===== config.mk =====
export PLATFORM = ihp-sg13g2
export DESIGN_NAME = dlmiles_loopback_skew
export DESIGN_NICKNAME = d
export VERILOG_FILES = /design/src/rtl/dlmiles_loopback_skew.sv
export SDC_FILE = /design/constraint.sdc
export NUM_CORES = 1
export LEC_CHECK = 0
export BUFFER_PORTS_ARGS = -buffer_cell sg13g2_buf_2
export CAP_MARGIN = 10
export CELL_PAD_IN_SITES_DETAIL_PLACEMENT = 0
export CELL_PAD_IN_SITES_GLOBAL_PLACEMENT = 1
export CORE_ASPECT_RATIO = 1.5
export CORE_UTILIZATION = 25
export DETAILED_ROUTE_END_ITERATION = 8
export PLACE_DENSITY = 0.44
export SYNTH_ARGS = -nofsm -noshare
export SYNTH_HDL_FRONTEND = slang
export SYNTH_SLANG_ARGS = --single-unit

===== constraint.sdc =====
create_clock -name clk -period 2.65 [get_ports clk]
set_clock_uncertainty 0.15 [all_clocks]
set_input_delay 0.3975 -clock clk [delete_from_list [all_inputs] [get_ports clk]]
set_output_delay 0.3975 -clock clk [all_outputs]
set_load 0.05 [all_outputs]

===== src/rtl/dlmiles_loopback_skew.sv =====
// Loopback tile: routes ui_in to uo_out through a mode-selected transform
// (combinational, registered, delay line, per-bit skew, invert, reverse, counter, edge detect).
module dlmiles_loopback_skew #(
  parameter int unsigned DEPTH = 8
) (
  input  logic       clk,
  input  logic       rst,
  input  logic       ena,
  input  logic [7:0] ui_in,
  output logic [7:0] uo_out,
  input  logic [7:0] uio_in,
  output logic [7:0] uio_out,
  output logic [7:0] uio_oe
);

  typedef enum logic [2:0] {
    M_COMB  = 3'd0,
    M_REG   = 3'd1,
    M_DELAY = 3'd2,
    M_SKEW  = 3'd3,
    M_INV   = 3'd4,
    M_REV   = 3'd5,
    M_CNT   = 3'd6,
    M_EDGE  = 3'd7
  } mode_e;

  mode_e      mode;
  logic [2:0] dsel;
  logic [7:0] h [DEPTH];
  logic [7:0] cnt;
  logic [7:0] skew;
  logic [7:0] rev;
  logic       unused_cfg;

  assign mode       = mode_e'(uio_in[2:0]);
  assign dsel       = uio_in[5:3];
  assign unused_cfg = &{1'b0, uio_in[7:6]};

  assign uio_out = '0;
  assign uio_oe  = '0;

  // History runs regardless of mode so a newly selected delay shows real past data.
  always_ff @(posedge clk or posedge rst) begin
    if (rst) begin
      for (int unsigned k = 0; k < DEPTH; k++) h[k] <= '0;
      cnt <= '0;
    end else if (ena) begin
      h[0] <= ui_in;
      for (int unsigned k = 1; k < DEPTH; k++) h[k] <= h[k-1];
      cnt <= cnt + 8'd1;
    end
  end

  // Bit i is taken from stage i-1, giving i cycles of latency on bit i.
  always_comb begin
    skew    = '0;
    skew[0] = ui_in[0];
    for (int unsigned i = 1; i < 8; i++) skew[i] = h[i-1][i];
  end

  always_comb begin
    rev = '0;
    for (int unsigned i = 0; i < 8; i++) rev[i] = ui_in[7-i];
  end

  always_comb begin
    uo_out = '0;
    case (mode)
      M_COMB:  uo_out = ui_in;
      M_REG:   uo_out = h[0];
      M_DELAY: uo_out = h[dsel];
      M_SKEW:  uo_out = skew;
      M_INV:   uo_out = ~ui_in;
      M_REV:   uo_out = rev;
      M_CNT:   uo_out = cnt;
      M_EDGE:  uo_out = h[0] ^ ui_in;
      default: uo_out = '0;
    endcase
  end

endmodule


# == Word level (Yosys, flattened, before mapping) ==
# Index checks and enable logic that the tools add are counted.
# classes
n_bitwise,3
mux,4
n_addsub,1
n_lt_le_gt_ge,1
n_eq_ne,7
n_reduce_logical,1
# ops
op,n
8-bit case mux with 8 select lines,1
8-bit binary-select mux with 3-bit select,1
8-bit 2-to-1 mux,2
3-bit equality test (second input constant),4
8-bit by 1-bit adder with 8-bit output (second input constant),1
8-bit NOT,1
8-bit XOR,1
3-bit by 2-bit equality test with 1-bit output (second input constant),2
4-bit >= comparator (second input constant),1
3-bit NOT with 4-bit output,1
3-bit by 1-bit equality test with 1-bit output (second input constant),1
3-bit logical NOT,1
# word_totals
wordCells,26
register_bits,72
in_bits,19

# == Logic depth before layout (Yosys ltp) ==
# Gate-level depths: netlist (run 1).
# logic_depth
depth_word,5
depth_mapped,6
ltp_nobuf,4

# == Worst setup path after synthesis (run 1) ==
# OpenSTA, ideal clock, no wires.
# synth_timing
kind,input port to output port
start,in uio_in[5]
end,out uo_out[4]
t_arrival_ps,1356
path_slack_ps,746
path_buffers,2
path_stages,5
path_cell_list,buf_4 > buf_2 > mux4_1 > a22oi_1 > nand4_1
# synth_between
elab_chain_cells,5
# synth_rtl
element,line_no,rtl
"start, declared",11,"input logic [7:0] uio_in,"
3-bit NOT with 4-bit output (implied by the code),71,M_DELAY: uo_out = h[dsel];
8-bit binary-select mux with 3-bit select,71,
8-bit 2-to-1 mux (implied by the code) (2 in a row),71,
8-bit case mux with 8 select lines,68,case (mode)
"end, declared",10,"output logic [7:0] uo_out,"
# Every way passes these cells. The select of a mux whose other input is x is not followed.

# == Worst setup path after layout (run 1) ==
# layout_timing
start,in uio_in[1]
end,out uo_out[2]
# layout_between
elab_chain_cells,2
# layout_rtl
element,line_no
"3-bit equality test, or another cell as far along",68
8-bit case mux with 8 select lines (*),68
# Every way passes the cells marked *; elsewhere a longest branch is shown, timed or not.

==> results of run 1 <==
==> cell families after synthesis <==
logic type | synth area share
flops | 0.502
mux | 0.236
other cells | 0.00103
buf+inv | 0.0560
xor+xnor | 0.0330
compound gates | 0.0423
simple gates | 0.130
==> layout make-up <==
class / count / area (um^2)
tie: 16 / 116
clock buffer: 17 / 749
fill: 1817 / 19200
sequential: 72 / 3530
multi-input combinational: 222 / 3100
clock inverter: 8 / 43.5
inverter: 9 / 49.0
timing repair buffer: 65 / 515
==> metrics by stage <==
step	hold WS, ns	instance area, um^2	cells
floorplan	0.111	7140	357
global placement	0.150	7310	384
detailed placement	0.146	7310	384
CTS	0.139	8100	409
global route	0.129	8100	409
finish	0.150	8100	409
==> flip-flops by register name, summed over array words and instances (netlist names) <==
signal  flops
cnt         8
h          64
==> synthesized netlist by cell type (4+ instances only) <==
| master | number | area [um^2] |
|---|---|---|
| or2_1 | 10 | 90.7 |
| dfrbpq_1 | 72 | 3530 |
| o21ai_1 | 10 | 90.7 |
| xnor2_1 | 10 | 145 |
| nor2b_1 | 6 | 54.4 |
| a21oi_1 | 5 | 45.4 |
| nand2b_1 | 16 | 145 |
| nand3_1 | 15 | 136 |
| and2_1 | 4 | 36.3 |
| mux4_1 | 13 | 495 |
| buf_4 | 5 | 72.6 |
| buf_1 | 23 | 167 |
| nand3b_1 | 4 | 50.8 |
| nand4_1 | 12 | 131 |
| nor3_1 | 4 | 36.3 |
| nand2_1 | 21 | 152 |
| nor2_1 | 4 | 29.0 |
| a22oi_1 | 11 | 119 |
| inv_1 | 9 | 49.0 |
| buf_2 | 9 | 81.6 |
| mux2_1 | 64 | 1160 |
| xor2_1 | 6 | 87.1 |
==> per-layer routing <==
| metal | GRT usage | vias up | routed length [um] |
|---|---|---|---|
| Metal5 | 0 | - | 0 |
| Metal4 | 0 | 0 | 177 |
| Metal3 | 0.0749 | 19 | 6020 |
| Metal2 | 0.114 | 1220 | 7120 |
| Metal1 | - | 1396 | - |
==> worst max-delay path: stages <==
cell and delay [ns]:
buf_2 0.09, buf_1 0.16, and2_1 0.18, buf_1 0.20, a22oi_1 0.12, or2_1 0.12
nand3_1 0.07, buf_2 0.17
==> final timing paths <==
kind | end | startpoint | slack (ns) | cells past startpoint
worst max-delay path | uo_out[2] | uio_in[1] | 0.59 | 8
worst min-delay path | cnt[7] | cnt[7] | 0.15 | 1
worst max register to register | cnt[7] | cnt[2] | 1.46 | 4
worst min register to register | cnt[7] | cnt[7] | 0.15 | 1
max in group asynchronous | cnt[5] | rst | 1.55 | 4
min in group asynchronous | h[15] | rst | 0.28 | 2
==> power breakdown <==
part | switching (mW) | internal, mW
logic | 0.212 | 0.269
registers | 0.170 | 1.86
clock network | 0.391 | 0.911
==> flow_summary.ini, run 1 <==
[outcome]
status = finished with violations
violations = fanout limit

[sta]
setup_viol = 0
rsz0062_at_grt = no
tightest_slew_ns = 0.363
hold_viol = 0
slew_headroom = 0.855
layout_min_cycle_time_ns = 2.06
fin_crit_sh = 0.776
drv_fanout = 1
max_freq_ghz = 0.486
worst_slack_ns = 0.594
slew_viol_final = 0
tns_ns = 0

[logic_synthesis]
synth_warnings = 1
synth_seq_area_share = 0.502
ys_seq_elements = 72
netlist_area_mm2 = 0.00703
synthesis.instances = 342
synth_ff_type = dfrbpq_1
ys_types = 30
synth.avg_cell_area_um2 = 20.6

[detailed_routing]
wl_mm = 13.3
firstDrtPassIters = 4
wl_per_cell_um = 32.6
vias = 2635
drc = 0
viasPerCell = 6.44
drt_iter0_markers = 135
postRouteAntennaNets = 0

[die]
initial_core_util = 0.257
io_pins = 43
die_h_um = 240
taps = 0
dieArea_mm2 = 0.0413
core-area_mm2 = 0.0273
die_width_um = 172
rows = 53

[cts]
cts_root_buf = buf_8
cts_inserted_buffers = 17
cts.sinks = 72
cts-resized-gates = 0
post-cts-setup-buffers = 0
holdBufCountCts = 0
cts_tree = done
clk_path_buf_depth = 2
clk_latency_ns = 0.30
clkSlewWorstSetupHoldPaths_ns = 0.03
htree_levels = 4

[global_routing]
track_usage = 0.0464
grt_max_degree = 17
grt_overflow = 0
antenna_found_initial = 0
grt_pass1_wl_mm = 20.9
grt_pass1_vias = 2999

[worst_setup_path]
worstSetupPathType = in -> out
arrival_ns = 1.51
cp-end-kind = output pin
startpoint_type = input pin
critPathRequiredTime_ns = 2.10
cp_max_fo = 7

[placed_design]
dp_hpwl_mm = 10.2
place_congestion = 0.486
port_buffers = 24
place_worst_setup_slack_ns = 0.569

[power_and_ir_drop]
ir_drop_mv = 7.23
power_mw = 3.82
p_per_area_mw_per_mm2 = 471
power_leakage_nw = 1250

[worst_hold_path]
min_path_type = reg -> reg

[cells_and_area]
layout_commonest_cell = dfrbpq_1
antenna-diode-count = 0
drive_gt1_frac = 0.105
syn_to_final_growth_pct = 15.3
fin_util = 0.297
layout_common_cells = 72 x dfrbpq_1, 64 x mux2_1, 41 x buf_1
nets = 422

[flow_run]
drv_cap = 0
Note: power is estimated with default switching activity, not from simulation.
==> run 2: changes to the inputs <==
--- a/config.mk
+++ b/config.mk
@@ -5,6 +5,7 @@
 export SDC_FILE = /design/constraint.sdc
 export NUM_CORES = 1
 export LEC_CHECK = 0
+export ABC_AREA = 1
 export BUFFER_PORTS_ARGS = -buffer_cell sg13g2_buf_2
 export CAP_MARGIN = 10
 export CELL_PAD_IN_SITES_DETAIL_PLACEMENT = 0
@@ -12,7 +13,7 @@
 export CORE_ASPECT_RATIO = 1.5
 export CORE_UTILIZATION = 25
 export DETAILED_ROUTE_END_ITERATION = 8
-export PLACE_DENSITY = 0.44
+export PLACE_DENSITY = 0.46
 export SYNTH_ARGS = -nofsm -noshare
 export SYNTH_HDL_FRONTEND = slang
 export SYNTH_SLANG_ARGS = --single-unit
==> constraint.sdc (replaced) <==
create_clock -name clk -period 1.9 [get_ports clk]
set_clock_uncertainty 0.15 [all_clocks]
set_input_delay 0.285 -clock clk [delete_from_list [all_inputs] [get_ports clk]]
set_output_delay 0.285 -clock clk [all_outputs]
set_load 0.05 [all_outputs]
==> run 2 against run 1 <==
Net effect: the run still ends with fanout limit unresolved; die area grew 7.8%; register-to-register slack lost 0.61 ns; synthesized cell count grew 72%; critical endpoint is now uo_out[0]; largest power group unchanged; sequential power grew 22%.
==> flow_summary.ini, run 2 <==
[logic_synthesis]
synthSimpleGateAreaFrac = 0.317
synth_comb_area_leader = simple AND/OR/NAND/NOR gates
netlist_area_mm2 = 0.00769
synthesis.instances = 588
synth_warnings = 1
ys_types = 26
synthXorXnorAreaFrac = 0.0113
yosysTopAreaCell = dfrbpq_1
yosysMostFrequentCell = nand2_1
synth_ff_type = dfrbpq_1
ys_seq_elements = 72
synth_top_area_frac = 0.458
synthTopCellsByCount = 167 x nand2_1, 73 x inv_1, 72 x dfrbpq_1
synthMuxAreaShare = 0
synth.avg_cell_area_um2 = 13.1
synth_compound_area_frac = 0.0910
ys_top_cells_by_area = dfrbpq_1 46%, nand2_1 16%, o21ai_1 7.5%, nand3_1 7.3%, inv_1 5.2%
synth_seq_area_share = 0.458

[cells_and_area]
largest_reg_flops = 64
final-instance-count-excl-fill = 672
syn_to_final_growth_pct = 15.0
layout_common_cells = 167 x nand2_1, 81 x inv_1, 72 x dfrbpq_1
fillCellCount = 2141
drive_gt1_frac = 0.109
antenna-diode-count = 0
reg_top3 = h x64, cnt x8
layout_commonest_cell = nand2_1
fin_util = 0.293
regMostFlops = h
nets = 685

[cts]
cts_root_buf = buf_8
cts.sinks = 72
htree_levels = 4
cts_inserted_buffers = 17
post-cts-setup-buffers = 0
cts-resized-gates = 0
holdBufCountCts = 0
cts_tree = done
clk_latency_ns = 0.29
clk_path_buf_depth = 2
clkSlewWorstSetupHoldPaths_ns = 0.03

[power_and_ir_drop]
p_per_area_mw_per_mm2 = 557
ir_drop_mv = 14.5
power_leakage_nw = 1350

[die]
taps = 0
initial_core_util = 0.255
core-area_mm2 = 0.0302
io_pins = 43
die_h_um = 250
die_width_um = 178
rows = 56
dieArea_mm2 = 0.0445

[sta]
layout_min_cycle_time_ns = 1.70
max_freq_ghz = 0.589
tightest_slew_ns = 0.267
slew_viol_final = 0
tns_ns = 0
hold_viol = 0
fin_crit_sh = 0.893
drv_fanout = 1
setup_viol = 0
slew_headroom = 0.893
rsz0062_at_grt = no

[placed_design]
dpl.cell_count = 647
dp_hpwl_mm = 13.5
port_buffers = 24
place_congestion = 0.510

[global_routing]
grt_max_degree = 17
antenna_found_initial = 0
grt_pass1_vias = 4024
track_usage = 0.0544
grt_overflow = 0
grt_pass1_wl_mm = 26.6

[detailed_routing]
dr_wl_metal4_um = 236
firstDrtPassIters = 4
metal2Wirelength_mm = 9.53
wl_mm = 17.1
viasPerCell = 5.51
postRouteAntennaNets = 0
drc = 0
wl_per_cell_um = 25.4
vias = 3702
drt_iter0_markers = 155
wl_metal3_mm = 7.27

[outcome]
violations = fanout limit
status = finished with violations

[worst_setup_path]
cpPeakStageDelay_ns = 0.26
cp-end-kind = output pin
cp_max_fo = 6
critPathSlowestCell = nand3_1
critPathRequiredTime_ns = 1.46
crit_chain = buf_2, buf_2, nand3_1, nor2_1, nor2_1, nand2_1, nor2b_1, nand2_1, buf_2
critPathBufInv = 3
cp_common_cell = buf_2
critical-path-top-delay-family = simple AND/OR/NAND/NOR gates
startpoint_type = input pin
arrival_ns = 1.26
worstSetupPathType = in -> out

[flow_run]
drv_cap = 0

[worst_hold_path]
min_path_type = in -> reg
[run 2: changes by cell type after synthesis, sizes merged, moves of 12 or more]
cell,delta
nor2,+52
mux4,-13
nand3,+47
mux2,-64
nand2b,-15
o21ai,+54
nand2,+151
inv,+70
nand4,-12
[run 2: layout make-up]
type | count | area (um^2) | share of cell area
sequential | 72 | 3530 | 0.398
multi-input combinational | 390 | 3230 | 0.365
clock buffer | 17 | 749 | 0.0846
timing repair buffer | 90 | 720 | 0.0814
inverter | 79 | 466 | 0.0527
tie | 16 | 116 | 0.0131
clock inverter | 8 | 43.5 | 0.00492
[run 2: kinds of logic (layout without fill, tap and decap cells)]
family / Yosys count / in the layout
other cells: 1 / 16
simple gates: 307 / 307
xor+xnor: 6 / 6
compound gates: 77 / 77
buf+inv: 125 / 194
flops: 72 / 72
[run 2: power by group]
group	switching (mW)	internal, mW
registers	0.0965	2.38
clock network	0.568	1.27
logic	0.407	0.208
total	1.07	3.86
[run 2: path summary, 6_finish.rpt]
check | from | endpoint | slack, ns | depth (start not counted)
worst min register to register | cnt[7] | cnt[7] | 0.13 | 1
worst max register to register | cnt[1] | cnt[7] | 0.85 | 4
max in group asynchronous | rst | h[13] | 0.94 | 4
worst min-delay path | ui_in[2] | h[58] | 0.03 | 3
min in group asynchronous | rst | h[17] | 0.16 | 2
worst max-delay path | uio_in[2] | uo_out[0] | 0.20 | 9
[run 2: stage by stage]
step / setup slack, ns / instance area, um^2 / hold WS (ns) / total power, mW
floorplan: 0.00272 / 7800 / 0.108 / 2.94
global placement: 0.187 / 8050 / 0.120 / 3.11
detailed placement: 0.132 / 8060 / 0.121 / 3.12
CTS: 0.127 / 8850 / 0.00837 / 5.00
global route: 0.0802 / 8850 / 0.00791 / 5.15
finish: 0.203 / 8850 / 0.0265 / 4.93
[run 2: per-layer routing]
| metal | track usage | share of wire | up-vias |
|---|---|---|---|
| Metal5 | 0 | 0.00082 | - |
| Metal4 | 0 | 0.014 | 2 |
| Metal2 | 0.139 | 0.56 | 1633 |
| Metal3 | 0.0836 | 0.43 | 37 |
| Metal1 | - | - | 2030 |
[run 2: worst min-delay path, stage by stage]
cell	delay, ns
buf_2	0.07
nand2_1	0.04
o21ai_1	0.04
==> run 3: changes to the inputs <==
--- a/config.mk
+++ b/config.mk
@@ -8,12 +8,12 @@
 export ABC_AREA = 1
 export BUFFER_PORTS_ARGS = -buffer_cell sg13g2_buf_2
 export CAP_MARGIN = 10
-export CELL_PAD_IN_SITES_DETAIL_PLACEMENT = 0
-export CELL_PAD_IN_SITES_GLOBAL_PLACEMENT = 1
 export CORE_ASPECT_RATIO = 1.5
+export CORE_MARGIN = 20
 export CORE_UTILIZATION = 25
+export CTS_CLUSTER_DIAMETER = 200
 export DETAILED_ROUTE_END_ITERATION = 8
-export PLACE_DENSITY = 0.46
+export PLACE_DENSITY = 0.37
 export SYNTH_ARGS = -nofsm -noshare
 export SYNTH_HDL_FRONTEND = slang
 export SYNTH_SLANG_ARGS = --single-unit
==> run 3 against run 2 <==
Net effect: the flow still finishes with violations (fanout limit); sequential share of layout area decreased by 0.14 points; register-to-register slack barely moved; critical path depth rose by 2; combinational power hardly changed; power decreased by 0.30%; clock power hardly changed; critical endpoint is now uo_out[4]; largest power group unchanged.
==> flow_summary.ini, run 3 (synthesis results as in run 2) <==
[worst_setup_path]
r2r-start = cnt[0]
startpoint_type = input pin
worstSetupPathType = in -> out
startpoint = uio_in[2]
critPathRequiredTime_ns = 1.46
cp-end-kind = output pin
arrival_ns = 1.25
critPathSlowestCell = buf_1
cpPeakStageDelay_ns = 0.15
cp_max_fo = 8
crit_chain = buf_2, buf_1, inv_4, nand3_1, buf_1, nor2_1, a21oi_1, nand2_1, nor2_1, nand2_1, buf_2

[cells_and_area]
layout_common_cells = 167 x nand2_1, 81 x inv_1, 72 x dfrbpq_1
antenna-diode-count = 0
reg_top3 = h x64, cnt x8
fin_util = 0.293
drive_gt1_frac = 0.107
regMostFlops = h
layout_commonest_cell = nand2_1
largest_reg_flops = 64
syn_to_final_growth_pct = 15.4
fillCellCount = 2127
final-instance-count-excl-fill = 673
nets = 686

[sta]
layout_min_cycle_time_ns = 1.69
hold_viol = 0
slew_viol_final = 0
setup_viol = 0
worst_slack_ns = 0.214
drv_fanout = 1
max_freq_ghz = 0.593
tightest_slew_ns = 0.306
tns_ns = 0
slew_headroom = 0.878
fin_crit_sh = 0.888
rsz0062_at_grt = no

[power_and_ir_drop]
p_seq_frac = 0.503
power_mw = 4.91
clock_power_share = 0.371
ir_drop_mv = 6.22
p_per_area_mw_per_mm2 = 553
power_switching_mw = 1.05
p_comb_frac = 0.126
switching_share = 0.215
power_leakage_nw = 1360
p_int_mw = 3.86

[worst_hold_path]
min_path_type = in -> reg
hp-start = ui_in[2]

[die]
io_pins = 43
rows = 56
dieArea_mm2 = 0.0467
die_width_um = 183
taps = 0
die_h_um = 255
initial_core_util = 0.254
core-area_mm2 = 0.0303

[cts]
cts_inserted_buffers = 17
clk_path_buf_depth = 2
cts_root_buf = buf_8
htree_levels = 4
holdBufCountCts = 0
cts-resized-gates = 0
post-cts-setup-buffers = 0
clkSlewWorstSetupHoldPaths_ns = 0.03
clk_latency_ns = 0.30
cts.sinks = 72
cts_tree = done

[global_routing]
track_usage = 0.0505
grt_max_degree = 17
grt_pass1_vias = 3973
grt_pass1_wl_mm = 26.3
antenna_found_initial = 0
grt_overflow = 0

[detailed_routing]
firstDrtPassIters = 4
viasPerCell = 5.53
vias = 3724
drt_iter0_markers = 120
drc = 0
wl_per_cell_um = 24.5
postRouteAntennaNets = 0
wl_mm = 16.5

[placed_design]
dpl.cell_count = 648
dp_hpwl_mm = 13.3
place_worst_setup_slack_ns = 0.201
place_congestion = 0.513
port_buffers = 24

[outcome]
status = finished with violations
violations = fanout limit

[flow_run]
drv_cap = 0
-- run 3: layout make-up --
| cell class | instances | area, um^2 | area share |
|---|---|---|---|
| flip-flops and latches | 72 | 3530 | 0.397 |
| multi-input cells | 390 | 3230 | 0.364 |
| repair buffers | 91 | 751 | 0.0846 |
| clock buffers | 17 | 749 | 0.0844 |
| inverters | 79 | 466 | 0.0525 |
| tie cells | 16 | 116 | 0.0131 |
| clock inverters | 8 | 43.5 | 0.00490 |
-- run 3: path summary, 6_finish.rpt --
path	to	slack (ns)	cells after the start
min in group asynchronous	h[30]	0.22	2
worst max-delay path	uo_out[4]	0.21	11
worst min-delay path	h[58]	0.02	3
worst min register to register	h[21]	0.13	2
worst max register to register	cnt[7]	0.86	4
max in group asynchronous	cnt[2]	0.95	4
-- run 3: power by group through the flow --
stage	Clock [mW]	Combinational (mW)	Sequential [mW]
2_1_floorplan	0	0.470	2.47
3_3_place_gp	0	0.622	2.49
3_5_place_dp	0	0.625	2.49
4_1_cts	1.86	0.628	2.48
5_1_grt	1.93	0.707	2.50
6_report	1.82	0.617	2.47
-- run 3: per-layer routing --
metal   GRT usage  up-vias  wire (um)
Metal5          0        -          0
Metal3     0.0749       50       6830
Metal4          0        0        422
Metal1          -     2025          -
Metal2      0.134     1649       9230
-- run 3: worst max-delay path: cells and delay by family --
| family | cells | cell delay [ns] |
|---|---|---|
| compound gates | 1 | 0.07 |
| buf+inv | 5 | 0.56 |
| simple gates | 5 | 0.34 |
-- run 3: through the flow --
stage,area (um^2),hold WS (ns)
3_3_place_gp,8090,0.123
5_1_grt,8880,0.0171
6_report,8880,0.0209
2_1_floorplan,7800,0.108
4_1_cts,8880,0.00475
3_5_place_dp,8090,0.122
